**src/rtl/step_clock_controller_pkg.sv**
```systemverilog
// Shared constants for the step clock controller: FSM state encodings and counter width.
package step_clock_controller_pkg;

    typedef enum logic [1:0] {
        ST_PAUSED  = 2'd0,
        ST_RUNNING = 2'd1,
        ST_HALTED  = 2'd2,
        ST_INVALID = 2'd3
    } state_e;

    localparam int unsigned STEP_COUNT_W = 16;

endpackage

```
**src/rtl/step_clock_controller_button_debouncer.sv**
```systemverilog
// Button conditioning: 2-flop synchronizer, stable-level debounce, registered press pulse.
module button_debouncer #(
    parameter int unsigned DEBOUNCE_CYCLES = 200_000
) (
    input  logic clk_i,
    input  logic rst_i,
    input  logic btn_i,
    output logic press_o
);

    localparam int unsigned CNT_W = (DEBOUNCE_CYCLES > 1) ? $clog2(DEBOUNCE_CYCLES) : 1;
    localparam logic [CNT_W-1:0] CNT_MAX = CNT_W'(DEBOUNCE_CYCLES - 1);

    logic             sync1_q;
    logic             sync2_q;
    logic [CNT_W-1:0] cnt_q;
    logic [CNT_W-1:0] cnt_d;
    logic             level_q;
    logic             level_d;
    logic             press_q;
    logic             press_d;

    // Counter only advances while the synced level disagrees with the accepted level.
    always_comb begin
        cnt_d   = '0;
        level_d = level_q;
        if (sync2_q != level_q) begin
            if (cnt_q == CNT_MAX) begin
                level_d = sync2_q;
            end else begin
                cnt_d = cnt_q + 1'b1;
            end
        end
        press_d = level_d & ~level_q;
    end

    always_ff @(posedge clk_i) begin
        if (rst_i) begin
            sync1_q <= 1'b0;
            sync2_q <= 1'b0;
            cnt_q   <= '0;
            level_q <= 1'b0;
            press_q <= 1'b0;
        end else begin
            sync1_q <= btn_i;
            sync2_q <= sync1_q;
            cnt_q   <= cnt_d;
            level_q <= level_d;
            press_q <= press_d;
        end
    end

    assign press_o = press_q;

endmodule

```
**src/rtl/step_clock_controller.sv**
```systemverilog
// CPU clock-enable sequencer: paused / single-step / free-run / halted, driven by debounced buttons.
module step_clock_controller
    import step_clock_controller_pkg::*;
#(
    parameter int unsigned DEBOUNCE_CYCLES = 200_000,
    parameter int unsigned RUN_DIV         = 1_200_000
) (
    input  logic                    clk,
    input  logic                    reset,
    input  logic                    btn_step,
    input  logic                    btn_run,
    input  logic                    cpu_halt,
    output logic                    cpu_clk_en,
    output logic                    running,
    output logic                    halted,
    output logic [STEP_COUNT_W-1:0] step_count
);

    localparam int unsigned DIV_W = (RUN_DIV > 1) ? $clog2(RUN_DIV) : 1;
    localparam logic [DIV_W-1:0] DIV_MAX = DIV_W'(RUN_DIV - 1);

    state_e                  state_q;
    state_e                  state_d;
    logic [DIV_W-1:0]        div_q;
    logic [DIV_W-1:0]        div_d;
    logic                    en_q;
    logic                    en_d;
    logic                    running_q;
    logic                    running_d;
    logic                    halted_q;
    logic                    halted_d;
    logic [STEP_COUNT_W-1:0] count_q;
    logic [STEP_COUNT_W-1:0] count_d;
    logic                    step_press;
    logic                    run_press;

    button_debouncer #(
        .DEBOUNCE_CYCLES(DEBOUNCE_CYCLES)
    ) u_step_btn (
        .clk_i  (clk),
        .rst_i  (reset),
        .btn_i  (btn_step),
        .press_o(step_press)
    );

    button_debouncer #(
        .DEBOUNCE_CYCLES(DEBOUNCE_CYCLES)
    ) u_run_btn (
        .clk_i  (clk),
        .rst_i  (reset),
        .btn_i  (btn_run),
        .press_o(run_press)
    );

    always_ff @(posedge clk) begin
        if (reset) begin
            state_q <= ST_PAUSED;
            div_q   <= '0;
        end else begin
            state_q <= state_d;
            div_q   <= div_d;
        end
    end

    // Divider defaults to zero, so any entry into RUNNING starts a fresh period.
    always_comb begin
        state_d = state_q;
        div_d   = '0;
        case (state_q)
            ST_PAUSED: begin
                if (cpu_halt)       state_d = ST_HALTED;
                else if (run_press) state_d = ST_RUNNING;
            end
            ST_RUNNING: begin
                if (cpu_halt)       state_d = ST_HALTED;
                else if (run_press) state_d = ST_PAUSED;
                else                div_d   = (div_q == DIV_MAX) ? '0 : div_q + 1'b1;
            end
            ST_HALTED: state_d = ST_HALTED;
            default:   state_d = ST_PAUSED;
        endcase
    end

    always_comb begin
        en_d = 1'b0;
        case (state_q)
            ST_PAUSED:  en_d = step_press & ~run_press & ~cpu_halt;
            ST_RUNNING: en_d = (div_q == DIV_MAX) & ~run_press & ~cpu_halt;
            default:    en_d = 1'b0;
        endcase
        running_d = (state_d == ST_RUNNING);
        halted_d  = (state_d == ST_HALTED);
        count_d   = en_q ? count_q + 1'b1 : count_q;
    end

    always_ff @(posedge clk) begin
        if (reset) begin
            en_q      <= 1'b0;
            running_q <= 1'b0;
            halted_q  <= 1'b0;
            count_q   <= '0;
        end else begin
            en_q      <= en_d;
            running_q <= running_d;
            halted_q  <= halted_d;
            count_q   <= count_d;
        end
    end

    assign cpu_clk_en = en_q;
    assign running    = running_q;
    assign halted     = halted_q;
    assign step_count = count_q;

endmodule
```
**config.mk**
```make
export PLATFORM = ihp-sg13g2
export DESIGN_NAME = step_clock_controller
export DESIGN_NICKNAME = d
export VERILOG_FILES = /design/src/rtl/step_clock_controller_pkg.sv /design/src/rtl/step_clock_controller_button_debouncer.sv /design/src/rtl/step_clock_controller.sv
export SDC_FILE = /design/constraint.sdc
export NUM_CORES = 1
export LEC_CHECK = 0
export BUFFER_PORTS_ARGS = -buffer_cell sg13g2_buf_1
export CAP_MARGIN = 25
export CORE_MARGIN = 20
export CORE_UTILIZATION = 45
export CTS_CLUSTER_DIAMETER = 50
export DETAILED_ROUTE_END_ITERATION = 8
export PLACE_DENSITY = 0.63
export SYNTH_ARGS = -nofsm -noshare
export SYNTH_HDL_FRONTEND = slang
export SYNTH_SLANG_ARGS = --single-unit
export TNS_END_PERCENT = 30
```
**constraint.sdc**
```tcl
create_clock -name clk -period 1.2 [get_ports clk]
set_input_delay 0 -clock clk [delete_from_list [all_inputs] [get_ports clk]]
set_output_delay 0 -clock clk [all_outputs]
set_load 0.02 [all_outputs]
```
; After elaboration in Yosys (flattened, before gate mapping)
; Index checks and enable logic that the tools add are counted.
[totals]
reg_bits = 86
input_bits = 5
out_inout_bits = 19
[classes]
add_sub_neg = 4
n_eq_ne = 9
muxes = 10
bitwise_logic = 13
n_reduce_logical = 4
[ops]
columns = op, n
row1 = 18-bit by 1-bit adder with 18-bit output (second input constant), 2
row2 = 18-bit == test (second input constant), 2
row3 = 21-bit by 1-bit adder with 21-bit output (second input constant), 1
row4 = 21-bit == test (second input constant), 1
row5 = 16-bit by 1-bit adder with 16-bit output (second input constant), 1
row6 = 2-bit two-way mux, 4
row7 = 1-bit NOT, 7
row8 = 1-bit AND, 6
row9 = 2-bit case mux with 3 select lines, 1
row10 = 3-bit OR reduction, 2
row11 = 5-bit OR reduction, 1
row12 = 2-bit by 1-bit == test with 1-bit output (second input constant), 2
row13 = 2-bit == test (second input constant), 2
row14 = 1-bit two-way mux, 4
row15 = 2-bit zero test, 1
row16 = 1-bit inequality test, 2
row17 = 1-bit case mux with 2 select lines, 1

; Logic depth before layout (Yosys ltp)
; Gate-level depths: netlist (run 1).
[logic_depth]
depth_word = 4
ltp_mapped = 7
mapped_depth_nobuf = 5

; Modules after synthesis
; Synthesis (run 1) repeated with hierarchy kept, for this count alone.
[hier_totals]
hier_cells = 447
area_unflattened_um2 = 7956.1
[modules_own_cells]
columns = mod, instances, cells_per_inst, area_each_um2
row1 = button_debouncer, 2, 118, 2084.7
row2 = step_clock_controller, 1, 211, 3786.7

; Worst setup path before layout (run 1)
; OpenSTA, ideal clock, no wires.
[synth_timing]
path_kind = flip-flop to flip-flop
from = register div_q[0]
to = register div_q[14]
setup_time_ns = 0.120
arrival_time_ns = 1.075
setup_slack_ns = 0.005
stages_incl_launch_ff = 8
n_path_buf = 2
synth_period_minus_slack_ns = 1.195
path_cell_list = dfrbpq_1 > nand4_1 > nor3_2 > and4_1 > or2_1 > buf_8 > buf_8 > nor2_1
[synth_between]
elab_chain_len = 2
elab_cells_between_ends = 3
cone_classes = add/sub: 1 / eq/ne: 1 / reduce/logical: 1
[synth_lines]
columns = item, line_no
row1 = from (decl), step_clock_controller.sv:24  ; logic [DIV_W-1:0] div_q;
row2 = from (signal assigned), step_clock_controller.sv:61  ; div_q <= div_d;
row3 = branches (longest 2 deep; another with 21-bit by 1-bit adder with 21-bit output), -
; Parallel ways; which one is timed is not known.
; A chain may end at the register's enable or synchronous reset.

; Final worst setup path (run 1)
[layout_timing]
from = register div_q[13]
to = register div_q[17]
; Same word-level chain as after synthesis.

==> impl_metrics.yaml, run 1 <==
status:
  outcome: "complete, but fails checks"
  violations: "max-fanout violations"
pwr:
  ir_drop_mv: 11.1
  p_total_w: 0.00564
  power_density_nw_per_um2: 632
  leakage_nw: 429
logic_synthesis:
  syn_area_sq_um: 7160
  yosysTopAreaCellShare_pct: 57.5
  seq_area_frac_synth_pct: 57.5
  postSynthAreaPerCell_sq_um: 18.9
  ys.warnings.count: 1
  ys_seq_elements: 84
  synth_top_cell_by_area: "dfrbpq_1"
  synthTopCellsByArea: "dfrbpq_1 (57%), xor2_1 (10%), nor2_1 (8.2%)"
  syn-instance-count: 379
  synth-main-ff-cell: "dfrbpq_1"
  yosysUniqueCellTypes: 26
global_route:
  grt_pass1_vias: 2871
  top_usage_layer: "Metal2"
  gr-total-overflow: 0
  grt_max_degree: 17
  grt_pass1_wl_microns: 16300
  globalRouteTotalUtil_pct: 5.05
  metal3_usage_pct: 7.99
  globalRoutemetal4Util_pct: 0
  antenna_found_initial: 0
  grt_use_metal2_pct: 12.7
sta:
  maxSlewViolCount: 0
  rsz0062_at_grt: "yes"
  drv_fanout: 1
  fin_crit_ps: 1170
  max_freq_mhz: 853
  setup_viol: 0
  worstMarginPinSlew_ps: 215
  finClkSkew_ps: 3.76
  finalCritPeriodShare_pct: 97.7
  finalHoldViolCount: 0
  setup_slack_ps: 28.1
  slew_headroom_pct: 91.4
  fin_tns_setup_ps: 0
route:
  drt_pass1_iterations: 4
  wirelength_microns: 10200
  wl_per_cell_microns: 17.8
  drt-initial-drc-count: 92
  ant_nets: 0
  drc: 0
  vias: 2846
  via_per_inst: 4.98
final_layout:
  final_cells: 572
  final_nets: 567
  diodes: 0
  syn2layout_area_growth_pct: 24.5
  layout-drive-gt1-share_pct: 8.22
  utilization_pct: 58.6
place:
  dp_cells: 524
  dp_slack_ps: -9.13
  gp_congestion: 0.524
  hpwlAfterDp_microns: 7250
  io_buffers: 23
die:
  taps: 0
  num_rows: 32
  die_y_microns: 166
  initial_utilization_pct: 47.1
  ios: 24
  die_w_microns: 166
  fp.dieArea_sq_um: 27600
  core_area_sq_um: 15200
clocking:
  tritoncts: "done"
  path_clk_slew_ps: 30
  cts_buffers: 17
  root_buffer: "buf_4"
  clock_latency_ps: 330
  cts.sinks: 84
  clock_tree.buffer_depth: 2
  htree_levels: 4
worst_setup_path:
  required_ps: 1420
  critPathLaunchType: "flip-flop"
  path_class: "reg -> reg"
  crit_path_max_fanout: 3
  cp.arrival_ps: 1390
  crit_path_end_kind: "flip-flop"
min_path:
  hold_class: "in -> reg"
job:
  cap_violations: 0
## layout by cell type (no fill, tap or decap), drive strengths merged, types with 18 or more instances in the layout
cell,n
buf,101
tiehi,84
dfrbpq,84
nor2,83
xor2,51
nand2,33
nand3,22
xnor2,22
nand4,21
inv,18
## worst paths after layout
check | cells past startpoint | endpoint | start | slack [ps]
worst max register to register | 6 | div_q[17]$_SDFF_PP0_ | div_q[13]$_SDFF_PP0_ | 30
worst min register to register | 1 | u_step_btn.sync2_q$_SDFF_PP0_ | u_step_btn.sync1_q$_SDFF_PP0_ | 260
worst min-delay path | 3 | u_run_btn.sync1_q$_SDFF_PP0_ | btn_run | 190
worst max-delay path | 6 | div_q[17]$_SDFF_PP0_ | div_q[13]$_SDFF_PP0_ | 30
## cell families (layout without fill, tap and decap cells)
| family | Yosys count | count (layout) | synth area share (%) |
|---|---|---|---|
| AND/OR/NAND/NOR | 204 | 204 | 24.9 |
| flip-flops | 84 | 84 | 57.5 |
| XOR/XNOR | 73 | 73 | 14.8 |
| buffers and inverters | 13 | 123 | 1.87 |
| multiplexers | 3 | 3 | 0.760 |
| other | 1 | 84 | 0.101 |
| AO/OA/AOI/OAI | 1 | 1 | 0.127 |
## power by group
group	internal, W	switching (W)
clock	0.00103	0.000728
sequential	0.00379	0.00000394
combinational	0.0000219	0.0000526
total	0.00485	0.000784
## stage by stage
stage	cell area [sq um]	hold slack [ps]
after floorplan	7760	60.1
after global placement	8180	148
after detailed placement	8180	151
after CTS	8710	170
after global routing	8920	162
final	8920	188
## sequential cells by signal, summed over array words and instances, names as in the netlist, 2 cells and up
signal,cells
div_q,21
u_run_btn.cnt_q,18
u_step_btn.cnt_q,18
step_count,16
state_q,2
## synth_stat cells, drive strengths merged (5+ instances only)
cell    number
dfrbpq      84
nor2        83
xor2        51
nand2       33
nand3       22
xnor2       22
nand4       21
nor4        11
nor3         8
buf          7
inv          6
nand2b       6
nor2b        6
and2         5
and4         5
## final cells by class
| cell class | instances | area [sq um] |
|---|---|---|
| fill | 814 | 6300 |
| sequential | 84 | 4130 |
| multi-input combinational | 281 | 2940 |
| timing repair buffer | 88 | 751 |
| tie | 84 | 610 |
| clock buffer | 17 | 392 |
| clock inverter | 12 | 65.3 |
| inverter | 6 | 32.7 |
## layer usage
layer,wire length (microns),vias up
Metal5,0,-
Metal4,110,0
Metal3,4300,26
Metal2,5800,1203
Metal1,-,1617
## critical path, stage by stage, from the launching register on
cell and delay, ps:
dfrbpq_2 200, nand4_1 180, buf_1 120, nor4_2 190, nand4_1 170, xor2_1 150, nor2_2 60
## what timing repair did
item | CTS | global route
pin swaps | 3 | 15
endpoints found under the setup margin | 2 | 45
endpoints found under the hold margin | 10 | 0
hold buffers | 4 | 0
resized for setup | 1 | 18
gates cloned | 0 | 0
setup buffers | 0 | 15
Power figures use the tool's default switching activity.
==> run 2, diff against run 1 <==
CORE_ASPECT_RATIO = 0.7   (was default)
CORE_MARGIN = 25   (was 20)
CTS_CLUSTER_SIZE = 6   (was default)
==> impl_metrics.yaml, run 2 (synthesis results as in run 1) <==
place:
  place_area_sq_um: 8220
  hpwlAfterDp_microns: 7550
  dp_slack_ps: -30.8
  gp_congestion: 0.469
  io_buffers: 23
final_layout:
  regMostFlops: "div_q"
  layout-drive-gt1-share_pct: 7.23
  design_area_sq_um: 9230
  layout_common_cells: "dfrbpq_1 (84), tiehi (84), nor2_1 (81)"
  syn2layout_area_growth_pct: 28.8
  largest_reg_flops: 21
  diodes: 0
  reg.largest.list: "div_q x21, u_run_btn.cnt_q x18, u_step_btn.cnt_q x18"
  final_nets: 562
die:
  fp.dieArea_sq_um: 31200
  die_w_microns: 201
  die_y_microns: 156
  taps: 0
  ios: 24
  core_area_sq_um: 15300
  num_rows: 27
  initial_utilization_pct: 46.7
worst_setup_path:
  cp.arrival_ps: 1330
  cp_top_family: "simple AND/OR/NAND/NOR gates"
  path_class: "reg -> reg"
  cp_slowest_cell: "dfrbpq_1"
  crit_path_end_kind: "flip-flop"
  r2r_slack_ps: 50
  r2r_end: "div_q[7]$_SDFF_PP0_"
  critPathLaunchType: "flip-flop"
  slowest_delay_ps: 180
  reg2reg_depth: 7
  reg2reg_from: "div_q[2]$_SDFF_PP0_"
  critical_path.cell_chain: "nand4_1 > buf_2 > nor3_2 > and4_1 > or2_1 > buf_2 > nor2_1"
  required_ps: 1380
  cp_num_buf_inv: 2
  crit_path_max_fanout: 5
  cpMostUsedCell: "buf_2"
route:
  vias: 2828
  wl_metal3_microns: 4700
  wl_metal2_microns: 5420
  wirelength_microns: 10200
  via_per_inst: 4.99
  drt-initial-drc-count: 112
  wl_metal4_microns: 30
  ant_nets: 0
  wl_per_cell_microns: 17.9
  drc: 0
  drt_pass1_iterations: 4
sta:
  setup_viol: 0
  fin_tns_setup_ps: 0
  finClkSkew_ps: 9.62
  setup_slack_ps: 46.2
  max_freq_mhz: 867
  maxSlewViolCount: 0
  finalCritPeriodShare_pct: 96.1
  fin_crit_ps: 1150
  finalHoldViolCount: 0
  rsz0062_at_grt: "yes"
  slew_headroom_pct: 91.7
  worstMarginPinSlew_ps: 209
  drv_fanout: 1
clocking:
  tritoncts: "done"
  cts.sinks: 84
  path_clk_slew_ps: 30
  clock_latency_ps: 300
  root_buffer: "buf_8"
  clock_tree.buffer_depth: 2
  htree_levels: 4
  cts_buffers: 17
global_route:
  antenna_found_initial: 0
  grt_pass1_wl_microns: 17000
  grt_max_degree: 17
  globalRouteTotalUtil_pct: 4.70
  gr-total-overflow: 0
  grt_pass1_vias: 3026
min_path:
  hold_class: "in -> reg"
  min_to: "cpu_clk_en$_SDFF_PP0_"
  whs_path_depth: 3
  min-delay-start: "reset"
job:
  cap_violations: 0
status:
  violations: "max-fanout violations"
  outcome: "complete, but fails checks"
pwr:
  p_total_w: 0.00680
  leakage_nw: 426
  power_density_nw_per_um2: 737
  ir_drop_mv: 16.1
==> run 2: cell types whose count changed in the layout (fill, tap and decap cells not counted), sizes merged <==
cell         change
buf              -4
dlygate4sd3      -1
==> run 2: area by class of cell <==
type | count | area [sq um]
flip-flops and latches | 84 | 4120
multi-input cells | 281 | 2940
inverters | 6 | 32.7
repair buffers | 83 | 717
tie cells | 84 | 610
fillers | 814 | 6110
clock inverters | 12 | 65.3
clock buffers | 17 | 749
==> run 2: where the power goes <==
part	switching [W]	internal, W
registers	0.00000397	0.00380
logic	0.0000533	0.0000206
clock network	0.000897	0.00202
==> run 2: layer usage <==
layer	vias up	GRT usage [%]	share of wire, %
Metal3	12	8.26	46
Metal1	1608	-	-
Metal5	-	0	0
Metal2	1208	10.8	53
Metal4	0	0	0.30
==> run 2: worst max-delay path by stage <==
stage	start	endpoint	slack, ps	depth (start not counted)
after global placement	u_run_btn.cnt_q[2]$_SDFF_PP0_	u_run_btn.cnt_q[16]$_SDFF_PP0_	30	5
after floorplan	div_q[0]$_SDFF_PP0_	div_q[14]$_SDFF_PP0_	5	7
final	div_q[2]$_SDFF_PP0_	div_q[7]$_SDFF_PP0_	50	7
after detailed placement	u_run_btn.cnt_q[2]$_SDFF_PP0_	u_run_btn.cnt_q[15]$_SDFF_PP0_	-30	5
after global routing	div_q[0]$_SDFF_PP0_	div_q[20]$_SDFF_PP0_	-40	7
after CTS	step_count[2]$_SDFFE_PP0P_	step_count[15]$_SDFFE_PP0P_	6	5
==> run 2: tightest hold or removal path: cells and delay by family <==
kind / cells / cell delay [ps]
AND/OR/NAND/NOR: 2 / 150
buffers and inverters: 1 / 120
==> run 2: repair_timing <==
item / CTS / global route
hold endpoints to repair: 7 / 0
hold buffers: 3 / 0
pin swaps: 2 / 8
setup endpoints to repair: 13 / 43
setup buffers: 3 / 6
gates resized for setup: 0 / 8
==> run 2: metrics by stage <==
step                hold WS [ps]  cells  util (%)
floorplan                   60.1    462         -
global placement             152    526      53.6
detailed placement           151    526      53.6
CTS                         12.7    561      59.4
global route                36.9    567      60.2
finish                      14.4    567      60.2
